## src/rtl/fusion_mac_ctrl_pkg.sv

```systemverilog
// Shared types and constants for the fusion MAC controller slice.
//   state_e   : controller FSM states (IDLE -> RUN -> DRAIN -> DONE)
//   fu_mode_e : fusion_unit precision modes (8x8, dual 4x4, quad 2x2)
//   FU_PROD_W : width of the fusion_unit product
package fusion_mac_ctrl_pkg;

    localparam int FU_PROD_W = 16;

    typedef enum logic [1:0] {
        ST_IDLE  = 2'b00,
        ST_RUN   = 2'b01,
        ST_DRAIN = 2'b10,
        ST_DONE  = 2'b11
    } state_e;

    typedef enum logic [1:0] {
        MODE_8X8  = 2'b00,
        MODE_4X4  = 2'b01,
        MODE_2X2  = 2'b10,
        MODE_RSVD = 2'b11
    } fu_mode_e;

endpackage

```

## src/rtl/fusion_mac_ctrl_if.sv

```systemverilog
// Bus between the operand buffers / writeback and the MAC controller.
//   start, cfg_*           : job start pulse and job configuration
//   in_valid/in_ready/in_* : operand pair stream
//   res_valid/res_ready/res_data : result stream
//   busy, state_dbg        : status and FSM state for observation
// Handshake rule for both streams: a transfer happens at a rising clock edge
// where valid and ready are both 1; the producer holds its payload stable
// while valid=1 and ready=0, and ready never depends combinationally on valid.
interface fusion_mac_ctrl_if #(
    parameter int ACC_W = 32,
    parameter int LEN_W = 8
);
    logic             start;
    logic [1:0]       cfg_mode;
    logic             cfg_sx;
    logic             cfg_sy;
    logic [LEN_W-1:0] cfg_len;
    logic             in_valid;
    logic             in_ready;
    logic [7:0]       in_x;
    logic [7:0]       in_y;
    logic             res_valid;
    logic             res_ready;
    logic [ACC_W-1:0] res_data;
    logic             busy;
    logic [1:0]       state_dbg;

    modport master (
        output start, cfg_mode, cfg_sx, cfg_sy, cfg_len,
        output in_valid, in_x, in_y, res_ready,
        input  in_ready, res_valid, res_data, busy, state_dbg
    );

    modport slave (
        input  start, cfg_mode, cfg_sx, cfg_sy, cfg_len,
        input  in_valid, in_x, in_y, res_ready,
        output in_ready, res_valid, res_data, busy, state_dbg
    );
endinterface

```

## src/rtl/fusion_mac_ctrl_fusion_unit.sv

```systemverilog
// Combinational fusion multiplier.
//   x, y   : 8-bit operands
//   sx, sy : operand signedness (applies to every lane)
//   mode   : 8X8 one product; 4X4 sum of two nibble-lane products;
//            2X2 sum of four 2-bit-lane products; reserved mode gives 0
//   prod   : 16-bit product (two's complement when any operand is signed)
module fusion_mac_ctrl_fusion_unit
    import fusion_mac_ctrl_pkg::*;
(
    input  logic [7:0]           x,
    input  logic [7:0]           y,
    input  logic                 sx,
    input  logic                 sy,
    input  fu_mode_e             mode,
    output logic [FU_PROD_W-1:0] prod
);

    // Lanes are extended to the full product width first; the low 16 bits of
    // a 16x16 product are correct for any mix of signed/unsigned operands.
    logic [FU_PROD_W-1:0] xl;
    logic [FU_PROD_W-1:0] yl;

    always_comb begin
        prod = '0;
        xl   = '0;
        yl   = '0;
        case (mode)
            MODE_8X8: begin
                xl   = {{8{sx & x[7]}}, x};
                yl   = {{8{sy & y[7]}}, y};
                prod = xl * yl;
            end
            MODE_4X4: begin
                for (int i = 0; i < 2; i++) begin
                    xl   = {{12{sx & x[4*i+3]}}, x[4*i +: 4]};
                    yl   = {{12{sy & y[4*i+3]}}, y[4*i +: 4]};
                    prod = prod + xl * yl;
                end
            end
            MODE_2X2: begin
                for (int i = 0; i < 4; i++) begin
                    xl   = {{14{sx & x[2*i+1]}}, x[2*i +: 2]};
                    yl   = {{14{sy & y[2*i+1]}}, y[2*i +: 2]};
                    prod = prod + xl * yl;
                end
            end
            default: prod = '0;
        endcase
    end

endmodule

```

## src/rtl/fusion_mac_ctrl.sv

```systemverilog
// Job sequencer around one fusion_unit: latches a job config on start, accepts
// cfg_len operand pairs, accumulates their products and returns the dot product.
//   clk, nrst : clock, synchronous active-low reset
//   bus       : slave side of fusion_mac_ctrl_if (config, operand and result
//               streams, busy, state_dbg)
module fusion_mac_ctrl
    import fusion_mac_ctrl_pkg::*;
#(
    parameter int ACC_W = 32,
    parameter int LEN_W = 8
) (
    input  logic              clk,
    input  logic              nrst,
    fusion_mac_ctrl_if.slave  bus
);

    localparam logic [LEN_W-1:0] LEN_ONE = LEN_W'(1);

    state_e               state_q, state_d;
    fu_mode_e             mode_q;
    logic                 sx_q, sy_q;
    logic [LEN_W-1:0]     len_q, count_q;
    logic [7:0]           op_x_q, op_y_q;
    logic                 op_v_q;
    logic [ACC_W-1:0]     acc_q;
    logic                 in_ready, res_valid, accept_start, beat;
    logic [FU_PROD_W-1:0] prod;
    logic [ACC_W-1:0]     prod_ext;

    fusion_mac_ctrl_fusion_unit u_fu (
        .x    (op_x_q),
        .y    (op_y_q),
        .sx   (sx_q),
        .sy   (sy_q),
        .mode (mode_q),
        .prod (prod)
    );

    // Any signed operand makes the product two's complement.
    assign prod_ext = (sx_q | sy_q) ? ACC_W'($signed(prod)) : ACC_W'(prod);

    always_comb begin
        state_d      = state_q;
        in_ready     = 1'b0;
        res_valid    = 1'b0;
        accept_start = 1'b0;
        case (state_q)
            ST_IDLE: begin
                if (bus.start) begin
                    accept_start = 1'b1;
                    state_d      = (bus.cfg_len == '0) ? ST_DONE : ST_RUN;
                end
            end
            ST_RUN: begin
                in_ready = 1'b1;
                if (bus.in_valid && (count_q == len_q - LEN_ONE)) state_d = ST_DRAIN;
            end
            // Single cycle in which the last captured pair is accumulated.
            ST_DRAIN: state_d = ST_DONE;
            ST_DONE: begin
                res_valid = 1'b1;
                if (bus.res_ready) state_d = ST_IDLE;
            end
            default: state_d = ST_IDLE;
        endcase
    end

    assign beat = in_ready & bus.in_valid;

    always_ff @(posedge clk) begin
        if (!nrst) begin
            state_q <= ST_IDLE;
            mode_q  <= MODE_8X8;
            sx_q    <= 1'b0;
            sy_q    <= 1'b0;
            len_q   <= '0;
            count_q <= '0;
            op_x_q  <= '0;
            op_y_q  <= '0;
            op_v_q  <= 1'b0;
            acc_q   <= '0;
        end else begin
            state_q <= state_d;
            op_v_q  <= beat;
            if (beat) begin
                op_x_q  <= bus.in_x;
                op_y_q  <= bus.in_y;
                count_q <= count_q + LEN_ONE;
            end
            if (accept_start) begin
                mode_q  <= fu_mode_e'(bus.cfg_mode);
                sx_q    <= bus.cfg_sx;
                sy_q    <= bus.cfg_sy;
                len_q   <= bus.cfg_len;
                count_q <= '0;
                acc_q   <= '0;
            end else if (op_v_q) begin
                acc_q <= acc_q + prod_ext;
            end
        end
    end

    assign bus.in_ready  = in_ready;
    assign bus.res_valid = res_valid;
    assign bus.res_data  = acc_q;
    assign bus.busy      = (state_q != ST_IDLE);
    assign bus.state_dbg = state_q;

endmodule
```

## src/flat_wrapper.sv

```systemverilog
// flat-port wrapper written by rule: the top's interface ports become plain ports
module fusion_mac_ctrl_flat import fusion_mac_ctrl_pkg::*;
#(
    parameter int ACC_W = 32,
    parameter int LEN_W = 8
)
  (clk, nrst, bus_start, bus_cfg_mode, bus_cfg_sx, bus_cfg_sy, bus_cfg_len, bus_in_valid, bus_in_x, bus_in_y, bus_res_ready, bus_in_ready, bus_res_valid, bus_res_data, bus_busy, bus_state_dbg);
  fusion_mac_ctrl_if #(.ACC_W(ACC_W), .LEN_W(LEN_W)) bus_i ();
  input  logic clk;
  input  logic nrst;
  input wire logic [$bits(bus_i.start)-1:0] bus_start;
  input wire logic [$bits(bus_i.cfg_mode)-1:0] bus_cfg_mode;
  input wire logic [$bits(bus_i.cfg_sx)-1:0] bus_cfg_sx;
  input wire logic [$bits(bus_i.cfg_sy)-1:0] bus_cfg_sy;
  input wire logic [$bits(bus_i.cfg_len)-1:0] bus_cfg_len;
  input wire logic [$bits(bus_i.in_valid)-1:0] bus_in_valid;
  input wire logic [$bits(bus_i.in_x)-1:0] bus_in_x;
  input wire logic [$bits(bus_i.in_y)-1:0] bus_in_y;
  input wire logic [$bits(bus_i.res_ready)-1:0] bus_res_ready;
  output wire logic [$bits(bus_i.in_ready)-1:0] bus_in_ready;
  output wire logic [$bits(bus_i.res_valid)-1:0] bus_res_valid;
  output wire logic [$bits(bus_i.res_data)-1:0] bus_res_data;
  output wire logic [$bits(bus_i.busy)-1:0] bus_busy;
  output wire logic [$bits(bus_i.state_dbg)-1:0] bus_state_dbg;
  assign bus_i.start = bus_start;
  assign bus_i.cfg_mode = bus_cfg_mode;
  assign bus_i.cfg_sx = bus_cfg_sx;
  assign bus_i.cfg_sy = bus_cfg_sy;
  assign bus_i.cfg_len = bus_cfg_len;
  assign bus_i.in_valid = bus_in_valid;
  assign bus_i.in_x = bus_in_x;
  assign bus_i.in_y = bus_in_y;
  assign bus_i.res_ready = bus_res_ready;
  assign bus_in_ready = bus_i.in_ready;
  assign bus_res_valid = bus_i.res_valid;
  assign bus_res_data = bus_i.res_data;
  assign bus_busy = bus_i.busy;
  assign bus_state_dbg = bus_i.state_dbg;
  fusion_mac_ctrl #(.ACC_W(ACC_W), .LEN_W(LEN_W)) u_core (.clk(clk), .nrst(nrst), .bus(bus_i));
endmodule
```

## config.mk

```make
export PLATFORM = ihp-sg13g2
export DESIGN_NAME = fusion_mac_ctrl_flat
export DESIGN_NICKNAME = d
export VERILOG_FILES = /design/src/rtl/fusion_mac_ctrl_pkg.sv /design/src/rtl/fusion_mac_ctrl_if.sv /design/src/rtl/fusion_mac_ctrl_fusion_unit.sv /design/src/rtl/fusion_mac_ctrl.sv /design/src/flat_wrapper.sv
export SDC_FILE = /design/constraint.sdc
export NUM_CORES = 1
export LEC_CHECK = 0
export BUFFER_PORTS_ARGS = -buffer_cell sg13g2_buf_2
export CAP_MARGIN = 20
export CORE_ASPECT_RATIO = 2
export CORE_MARGIN = 24
export CORE_UTILIZATION = 65
export DETAILED_ROUTE_END_ITERATION = 12
export MAX_ROUTING_LAYER = Metal4
export PLACE_DENSITY_LB_ADDON = 0.05
export REMOVE_ABC_BUFFERS = 1
export SYNTH_ARGS = -nofsm -noshare
export SYNTH_HDL_FRONTEND = slang
export SYNTH_HIERARCHICAL = 1
export SYNTH_SLANG_ARGS = --single-unit
export TNS_END_PERCENT = 50
```

## constraint.sdc

```tcl
create_clock -name clk -period 7.09 [get_ports clk]
set_clock_uncertainty 0.1 [all_clocks]
set_input_delay 1.0635 -clock clk [delete_from_list [all_inputs] [get_ports clk]]
set_output_delay 1.0635 -clock clk [all_outputs]
set_load 0.05 [all_outputs]
```

==> flow_summary_export.csv, run 1 <==
group,metric,value,unit
status,status,"finished, violations left",
status,violations,"max-fanout violations",
flow_run,cap_violations,0,
cts,cts_buffers,17,
yosys,yosys_warnings,5,
die,taps,0,
route,ant_nets,0,
pwr,p_total,1280,µW
yosys,syn-mean-instance-area,11.6,µm²
cts,htree_levels,4,
layout,multi_input_area,0.0166,mm²
die,die_area,0.0547,mm²
route,wl,51.6,mm
setup_path,slowest_stage,"nand4_1",
layout,diodes,0,
timing,drv_fanout,1,
route,drtIter0Drc,1310,
die,core-area,0.0333,mm²
setup_path,r2r-start,"u_core/op_x_q[6]",
global_routing,grt_pass1_vias,11800,
global_routing,grt_max_degree,17,
setup_path,crit_path_start_kind,"flip-flop",
cts,ctsHoldBuffers,0,
placed_design,dp_hpwl,43.1,mm
layout,synthToLayoutAreaGrowth,5.49,%
cts,cts.sinks,71,
route,route.detailed.drc,0,
cts,postCtsResizedCells,0,
setup_path,worstSetupEndpointType,"flip-flop",
placed_design,place_ws,1.69,ns
layout,nets,2050,
die,initial_core_util,65.8,%
yosys,synthMuxAreaShare,3.00,%
cts,postCtsSetupBuffers,0,
timing,fin_crit_sh,76.8,%
global_routing,track_usage,17.5,%
pwr,leakage,0.724,µW
timing,finalSetupViolCount,0,
yosys,syn-instance-count,1889,
route,wl_metal2,26.3,mm
yosys,ys_ff_latch,71,
cts,clk_latency,0.31,ns
layout,final_layout_size_suffix_gt1_share,5.53,%
timing,fin_crit,5.45,ns
yosys,synthXorXnorAreaFrac,19.9,%
timing,tns,0,ns
setup_path,r2r_cells,29,
global_routing,grt_pass1_wl,78.9,mm
yosys,synth-compound-area-share,20.6,%
die,die_h,308,µm
route,wl_metal3,16.8,mm
setup_path,r2r-end,"u_core/bus.res_data[21]",
timing,final-hold-violation-count,0,
yosys,yosysTopAreaCellShare,15.9,%
layout,seqCellArea,0.00348,mm²
setup_path,ff2ff_setup_slack,1.64,ns
timing,tightest_slew,0.493,ns
layout,final_util,69.4,%
cts,clockBufferDepth,2,
timing,fin_ws,1.64,ns
cts,tritoncts,"done",
route,via_per_inst,6.68,
yosys,synthDistinctLibCells,39,
placed_design,port_buffers,69,
timing,maxSlewViolCount,0,
pwr,p_per_area,55.5,mW/mm²
route,routedWlPerCell,25.5,µm
cts,clkTransAtPathRegs,0.03,ns
yosys,synth_comb_area_leader,"simple AND/OR/NAND/NOR gates",
global_routing,grt_antenna_before_repair,0,
route,vias,13500,
timing,fmax,184,MHz
setup_path,crit_required,7.17,ns
timing,rsz0062_at_grt,"no",
setup_path,critPathMaxStageDelay,0.29,ns
die,die_width,178,µm
route,firstDrtPassIters,5,
timing,hold_slack,0.199,ns
setup_path,critPathCapture,"u_core/bus.res_data[21]",
setup_path,path_depth,29,
yosys,synth_ff_type,"dfrbpq_1",
yosys,yosysTopAreaCell,"dfrbpq_1",
setup_path,cp-startpoint,"u_core/op_x_q[6]",
die,num_io_pins,70,
setup_path,cp.arrival,5.53,ns
layout,fill_cells,1845,
yosys,syn_area,0.0219,mm²
setup_path,cp_max_fo,8,
yosys,yosys-top-cells-area,"dfrbpq_1, xnor2_1, nand2_1, o21ai_1, nor2_1",
setup_path,crit_type,"flip-flop to flip-flop",
global_routing,grt_remaining_overflow,0,
yosys,yosysSeqAreaShare,15.9,%
setup_path,path_buf_inv,4,
min_path,hp-class,"flip-flop to flip-flop",
yosys,yosys.area_share.simple,32.3,%
cts,root_buffer,"buf_8",
placed_design,gp_congestion,0.678,
die,rows,68,
pwr,peakVddDrop,1.79,mV
timing,relSlewSlack,80.3,%
route,metal4_length,8.58,mm
setup_path,crit_family,"compound AO/OA/AOI/OAI gates",
[placed cells by master, fill, tap and decap left out, drive strengths merged, types with 17 or more instances in the layout]
cell type / n
and2: 64
nand3: 73
nor4: 17
tiehi: 71
nand3b: 17
a21oi: 146
mux2: 36
xnor2: 210
xor2: 90
inv: 69
buf: 191
nand2: 262
o21ai: 186
a22oi: 43
nand4: 25
a221oi: 29
nor3: 30
dfrbpq: 71
nor2: 192
or2: 31
nor2b: 40
nand2b: 56
a21o: 46
[metal layers]
metal / GRT usage [%] / vias up / share of wire [%]
Metal1: - / 6594 / -
Metal3: 14.2 / 911 / 33
Metal5: - / - / 0
Metal4: 3.54 / 0 / 17
Metal2: 35.8 / 6007 / 51
[registers in the layout (all words and copies together), names as in the netlist, 2 cells and up]
name,flops
u_core/mode_q,2
u_core/op_x_q,8
u_core/op_y_q,8
u_core/bus.res_data,32
u_core/len_q,8
u_core/bus.state_dbg,2
u_core/count_q,8
[worst min path at each step]
stage,startpoint,end,cells after the start
after CTS,u_core/op_x_q[5],u_core/op_x_q[5],2
after global routing,u_core/op_x_q[5],u_core/op_x_q[5],2
final,u_core/op_x_q[5],u_core/op_x_q[5],2
after detailed placement,u_core/op_x_q[5],u_core/op_x_q[5],2
after floorplan,u_core/count_q[2],u_core/count_q[2],2
after global placement,u_core/op_x_q[5],u_core/op_x_q[5],2
[cells by family (layout without fill, tap and decap cells)]
logic type,count (synthesis),count (layout)
flops,71,71
compound gates,450,450
simple gates,836,836
buf+inv,195,260
other cells,1,71
xor+xnor,300,300
mux,36,36
[per-stage QoR]
stage          std cells  instance area (µm²)
2_1_floorplan       1824                20900
3_3_place_gp        1998                22300
3_5_place_dp        1998                22300
4_1_cts             2024                23100
5_1_grt             2024                23100
6_report            2024                23100
[area by class of cell]
class                   count  share of cell area [%]
repair buffers            174                    6.00
inverters                  60                    1.42
tie cells                  71                    2.23
multi-input cells        1622                    71.9
clock inverters             9                   0.212
flip-flops and latches     71                    15.0
clock buffers              17                    3.24
[worst min-delay path, stage by stage, from the launching register on]
cell and delay [ns]:
dfrbpq_1 0.17, nand2_1 0.04, a21oi_1 0.05
[cell usage after synthesis, drive strengths merged (25+ instances only)]
cell type	n
buf	135
nor3	30
dfrbpq	71
a21oi	146
xnor2	210
or2	31
a22oi	43
xor2	90
and2	64
nor2	192
nor2b	40
a21o	46
o21ai	186
a221oi	29
nand3	73
inv	60
nand4	25
nand2	262
mux2	36
nand2b	56
[power by group]
group | internal, µW | total, µW | switching (µW)
registers | 560 | 571 | 11.7
logic | 74.3 | 214 | 139
clock network | 342 | 499 | 157
total | 976 | 1280 | 308
Power figures use the tool's default switching activity.
==> inputs of run 2 (changes only) <==
CORE_UTILIZATION = 59   (was 65)
clock period = 5 ns   (was 7.09 ns; I/O delays follow)
==> run 2 against run 1 <==
  * The run still ends with max-fanout violations unresolved
  * First-iteration DRC count shrank 11%
  * Utilization shrank 3.5 points
  * Cell area grew 3.9%
  * Via count grew 3.5%
==> flow_summary_export.csv, run 2 (synthesized netlist as in run 1, its figures left out) <==
group,metric,value,unit
route,routedWlPerCell,25.6,µm
cts,clk_latency,0.31,ns
timing,fin_crit_sh,96.3,%
layout,layout_commonest_cell,"nand2_1",
pwr,clockPowerShare,39.0,%
setup_path,crit_required,5.09,ns
global_routing,busiest_layer,"Metal2",
pwr,p_total,1850,µW
setup_path,crit_path_start_kind,"flip-flop",
route,vias,14000,
flow_run,cap_violations,0,
route,ant_nets,0,
layout,synthToLayoutAreaGrowth,9.58,%
cts,root_buffer,"buf_8",
die,core-area,0.0365,mm²
layout,final_layout_size_suffix_gt1_share,7.48,%
cts,cts_buffers,17,
pwr,p_sw,456,µW
layout,finalNonFillerCells,2125,
setup_path,cp.arrival,4.91,ns
setup_path,cp_max_fo,8,
global_routing,grt_max_degree,17,
pwr,p_int,1390,µW
cts,ctsHoldBuffers,0,
cts,clockBufferDepth,2,
pwr,p_per_area,77.0,mW/mm²
timing,finalSetupViolCount,0,
global_routing,track_usage,16.9,%
layout,diodes,0,
die,die_width,184,µm
die,initial_core_util,60.1,%
placed_design,place_inst,2058,
die,die_area,0.0591,mm²
setup_path,slowest_stage,"or4_2",
layout,seqCellArea,0.00348,mm²
placed_design,gp_congestion,0.730,
global_routing,grt_antenna_before_repair,0,
pwr,p_seq_share,43.9,%
layout,largest_reg_flops,32,
cts,htree_levels,4,
global_routing,grt_remaining_overflow,0,
route,wl,54.4,mm
route,via_per_inst,6.58,
global_routing,use_metal4,3.05,%
setup_path,crit_top_cell,"xnor2_1",
pwr,leakage,0.855,µW
timing,fin_crit,4.82,ns
global_routing,use_metal2,35.4,%
pwr,combPwrFrac,17.1,%
setup_path,critPathMaxStageDelay,0.31,ns
cts,cts.sinks,71,
pwr,peakVddDrop,2.52,mV
timing,fmax,208,MHz
cts,clkTransAtPathRegs,0.03,ns
layout,nets,2151,
status,status,"finished, violations left",
global_routing,grt_pass1_vias,12100,
layout,final_cell_mix,"nand2_1, xnor2_1, nor2_1, o21ai_1, buf_1",
route,firstDrtPassIters,5,
status,violations,"max-fanout violations",
placed_design,dp_hpwl,45.4,mm
layout,fill_cells,2131,
cts,tritoncts,"done",
timing,drv_fanout,1,
die,num_io_pins,70,
min_path,hp-class,"flip-flop to flip-flop",
layout,multi_input_area,0.0167,mm²
die,die_h,321,µm
setup_path,worstSetupEndpointType,"flip-flop",
timing,tns,0,ns
placed_design,port_buffers,69,
timing,maxSlewViolCount,0,
timing,final-hold-violation-count,0,
route,route.detailed.drc,0,
route,drtIter0Drc,1171,
setup_path,crit_type,"flip-flop to flip-flop",
die,rows,71,
pwr,switching_share,24.7,%
layout,final_util,65.9,%
timing,tightest_slew,0.412,ns
timing,relSlewSlack,83.6,%
global_routing,grt_pass1_wl,82.1,mm
global_routing,grtUsagemetal3,13.4,%
die,taps,0,
-- run 2: final cells by class --
type	count	share of cell area, %
clock buffers	17	3.12
clock inverters	9	0.204
inverters	60	1.37
multi-input cells	1622	69.4
flip-flops and latches	71	14.5
tie cells	71	2.14
repair buffers	275	9.22
-- run 2: power by group through the flow --
stage	clock [µW]	sequential [µW]	combinational, µW
6_report	721	812	317
2_1_floorplan	0	838	174
5_1_grt	761	814	347
3_5_place_dp	0	819	305
4_1_cts	736	811	306
3_3_place_gp	0	818	302
-- run 2: path summary, 6_finish.rpt --
path	start	endpoint	slack (ns)	cells past startpoint
hold / removal	u_core/bus.res_data[31]	u_core/bus.res_data[31]	0.22	2
setup reg to reg	u_core/op_y_q[5]	u_core/bus.res_data[16]	0.18	29
hold reg to reg	u_core/bus.res_data[31]	u_core/bus.res_data[31]	0.22	2
setup / recovery	u_core/op_y_q[5]	u_core/bus.res_data[16]	0.18	29
-- run 2: repair_timing --
| item | CTS | global route |
|---|---|---|
| resized for setup | 0 | 24 |
| endpoints found under the setup margin | 0 | 20 |
| setup buffers | 0 | 41 |
-- run 2: layer usage --
layer | routed length [µm] | vias up | share of wire (%)
Metal1 | - | 6810 | -
Metal2 | 28200 | 6232 | 52
Metal5 | 0 | - | 0
Metal3 | 17300 | 945 | 32
Metal4 | 8870 | 0 | 16
-- run 2: per-stage QoR --
stage / hold WS (ns) / worst slack [ns] / cell area, µm²
5_1_grt: 0.246 / -0.0723 / 24000
3_3_place_gp: 0.200 / 0.233 / 22800
3_5_place_dp: 0.214 / 0.146 / 22800
6_report: 0.217 / 0.184 / 24000
2_1_floorplan: 0.207 / 0.429 / 20900
4_1_cts: 0.222 / 0.116 / 23600
-- run 2: critical path, delay by kind of cell, from the launching register on --
| family | cells | cell delay, ns |
|---|---|---|
| DFF | 1 | 0.22 |
| buffers and inverters | 4 | 0.53 |
| and+or+nand+nor | 12 | 1.67 |
| AOI/OAI and AO/OA | 3 | 0.43 |
| muxes | 1 | 0.18 |
| xor gates and xnor gates | 9 | 1.54 |
==> inputs of run 3 (changes only) <==
CELL_PAD_IN_SITES_DETAIL_PLACEMENT = 1   (was not set)
CELL_PAD_IN_SITES_GLOBAL_PLACEMENT = 1   (was not set)
CORE_UTILIZATION = 45   (was 59)
==> run 3 against run 2 <==
  * First-iteration DRC count is 4.5% lower
  * The flow still finishes with violations (max-fanout violations)
  * Clock power grew 0.8%
  * Utilization shrank 15 points
  * Critical path type unchanged
  * Clock-buffer cell count unchanged
==> flow_summary_export.csv, run 3 (synthesized netlist as in run 1, its figures left out) <==
group,metric,value,unit
setup_path,crit_required,5.02,ns
timing,final-hold-violation-count,0,
timing,relSlewSlack,81.2,%
die,taps,0,
cts,cts.sinks,71,
pwr,p_total,1870,µW
status,status,"finished, violations left",
placed_design,gp_congestion,0.639,
route,via_per_inst,6.50,
global_routing,grt_pass1_vias,12900,
layout,final_layout_size_suffix_gt1_share,8.63,%
global_routing,grt_pass1_wl,93.1,mm
route,ant_nets,0,
cts,tritoncts,"done",
global_routing,track_usage,15.2,%
cts,clkTransAtPathRegs,0.03,ns
flow_run,cap_violations,0,
layout,diodes,0,
setup_path,critPathMaxStageDelay,0.28,ns
timing,fin_ws,0.289,ns
setup_path,slowest_stage,"dfrbpq_1",
timing,fin_crit_sh,94.2,%
timing,tightest_slew,0.471,ns
layout,fill_cells,3768,
placed_design,post_dp_cell_area,0.0230,mm²
timing,tns,0,ns
layout,nets,2193,
setup_path,path_buf_inv,7,
setup_path,crit_path_start_kind,"flip-flop",
layout,multi_input_area,0.0167,mm²
setup_path,crit_family,"compound AO/OA/AOI/OAI gates",
die,initial_core_util,45.9,%
cts,clk_latency,0.24,ns
placed_design,place_ws,0.0396,ns
global_routing,grt_antenna_before_repair,0,
die,core-area,0.0478,mm²
setup_path,cp.arrival,4.73,ns
placed_design,port_buffers,69,
setup_path,worstSetupEndpointType,"flip-flop",
die,die_width,204,µm
route,route.detailed.drc,0,
placed_design,dp_hpwl,52.6,mm
layout,seqCellArea,0.00349,mm²
die,die_h,360,µm
cts,clockBufferDepth,2,
cts,htree_levels,4,
global_routing,grt_remaining_overflow,0,
setup_path,cp_max_fo,8,
layout,synthToLayoutAreaGrowth,11.7,%
global_routing,grt_max_degree,17,
route,routedWlPerCell,28.9,µm
die,rows,81,
cts,root_buffer,"buf_16",
setup_path,crit_type,"flip-flop to flip-flop",
route,vias,14100,
die,die_area,0.0735,mm²
layout,finalInstanceArea,0.0245,mm²
min_path,hp-class,"flip-flop to flip-flop",
route,firstDrtPassIters,5,
layout,largest_reg_flops,32,
timing,fin_crit,4.71,ns
layout,final_util,51.3,%
pwr,p_per_area,76.5,mW/mm²
route,drtIter0Drc,1118,
route,wl,62.6,mm
status,violations,"max-fanout violations",
layout,layout_commonest_cell,"nand2_1",
pwr,leakage,1.32,µW
layout,final_cell_mix,"nand2_1, xnor2_1, buf_1, nor2_1, o21ai_1",
timing,finalSetupViolCount,0,
timing,fmax,212,MHz
timing,drv_fanout,1,
cts,cts_buffers,17,
die,num_io_pins,70,
pwr,peakVddDrop,7.88,mV
timing,maxSlewViolCount,0,
## run 3: cell types whose count changed in the layout (fill, tap and decap cells not counted), sizes merged
cell / before / now
buf: 292 / 334
## run 3: layout make-up
type                       count  area share (%)
clock buffer                  17            3.15
clock inverter                 9           0.200
inverter                      60            1.35
multi-input combinational   1622            68.2
sequential                    71            14.3
tie                           71            2.10
timing repair buffer         317            10.8
## run 3: worst paths after layout
check	from	to	slack [ns]	depth (start not counted)
max	u_core/op_x_q[3]	u_core/bus.res_data[28]	0.29	30
min	u_core/bus.res_data[31]	u_core/bus.res_data[31]	0.23	2
max reg2reg	u_core/op_x_q[3]	u_core/bus.res_data[28]	0.29	30
min reg2reg	u_core/bus.res_data[31]	u_core/bus.res_data[31]	0.23	2
## run 3: routing by layer
layer	GRT usage, %	vias up	wire [µm]
Metal5	-	-	0
Metal4	1.38	0	6070
Metal3	11.9	627	19600
Metal2	33.3	6560	37000
Metal1	-	6905	-
## run 3: worst register-to-register path, delay by kind of cell (launching register included)
family	cells	stage delay, ns
AO/OA/AOI/OAI	11	1.59
flip-flops	1	0.28
AND/OR/NAND/NOR	7	1.00
XOR/XNOR	4	0.64
multiplexers	1	0.17
buffers and inverters	7	0.84
## run 3: per-stage QoR
stage / hold slack, ns / cells
after detailed placement: 0.231 / 2076
after global routing: 0.264 / 2167
final: 0.228 / 2167
after global placement: 0.222 / 2076
after floorplan: 0.207 / 1824
after CTS: 0.238 / 2102
## run 3: power breakdown
| part | switching, µW | internal (µW) |
|---|---|---|
| registers | 19.3 | 795 |
| logic | 211 | 120 |
| clock network | 231 | 495 |
| total | 461 | 1410 |
## run 3: repair_timing
item	CTS	global route
hold buffers	0	0
endpoints found under the hold margin	0	0
endpoints found under the setup margin	0	21
setup buffers	0	65
gates resized for setup	0	47
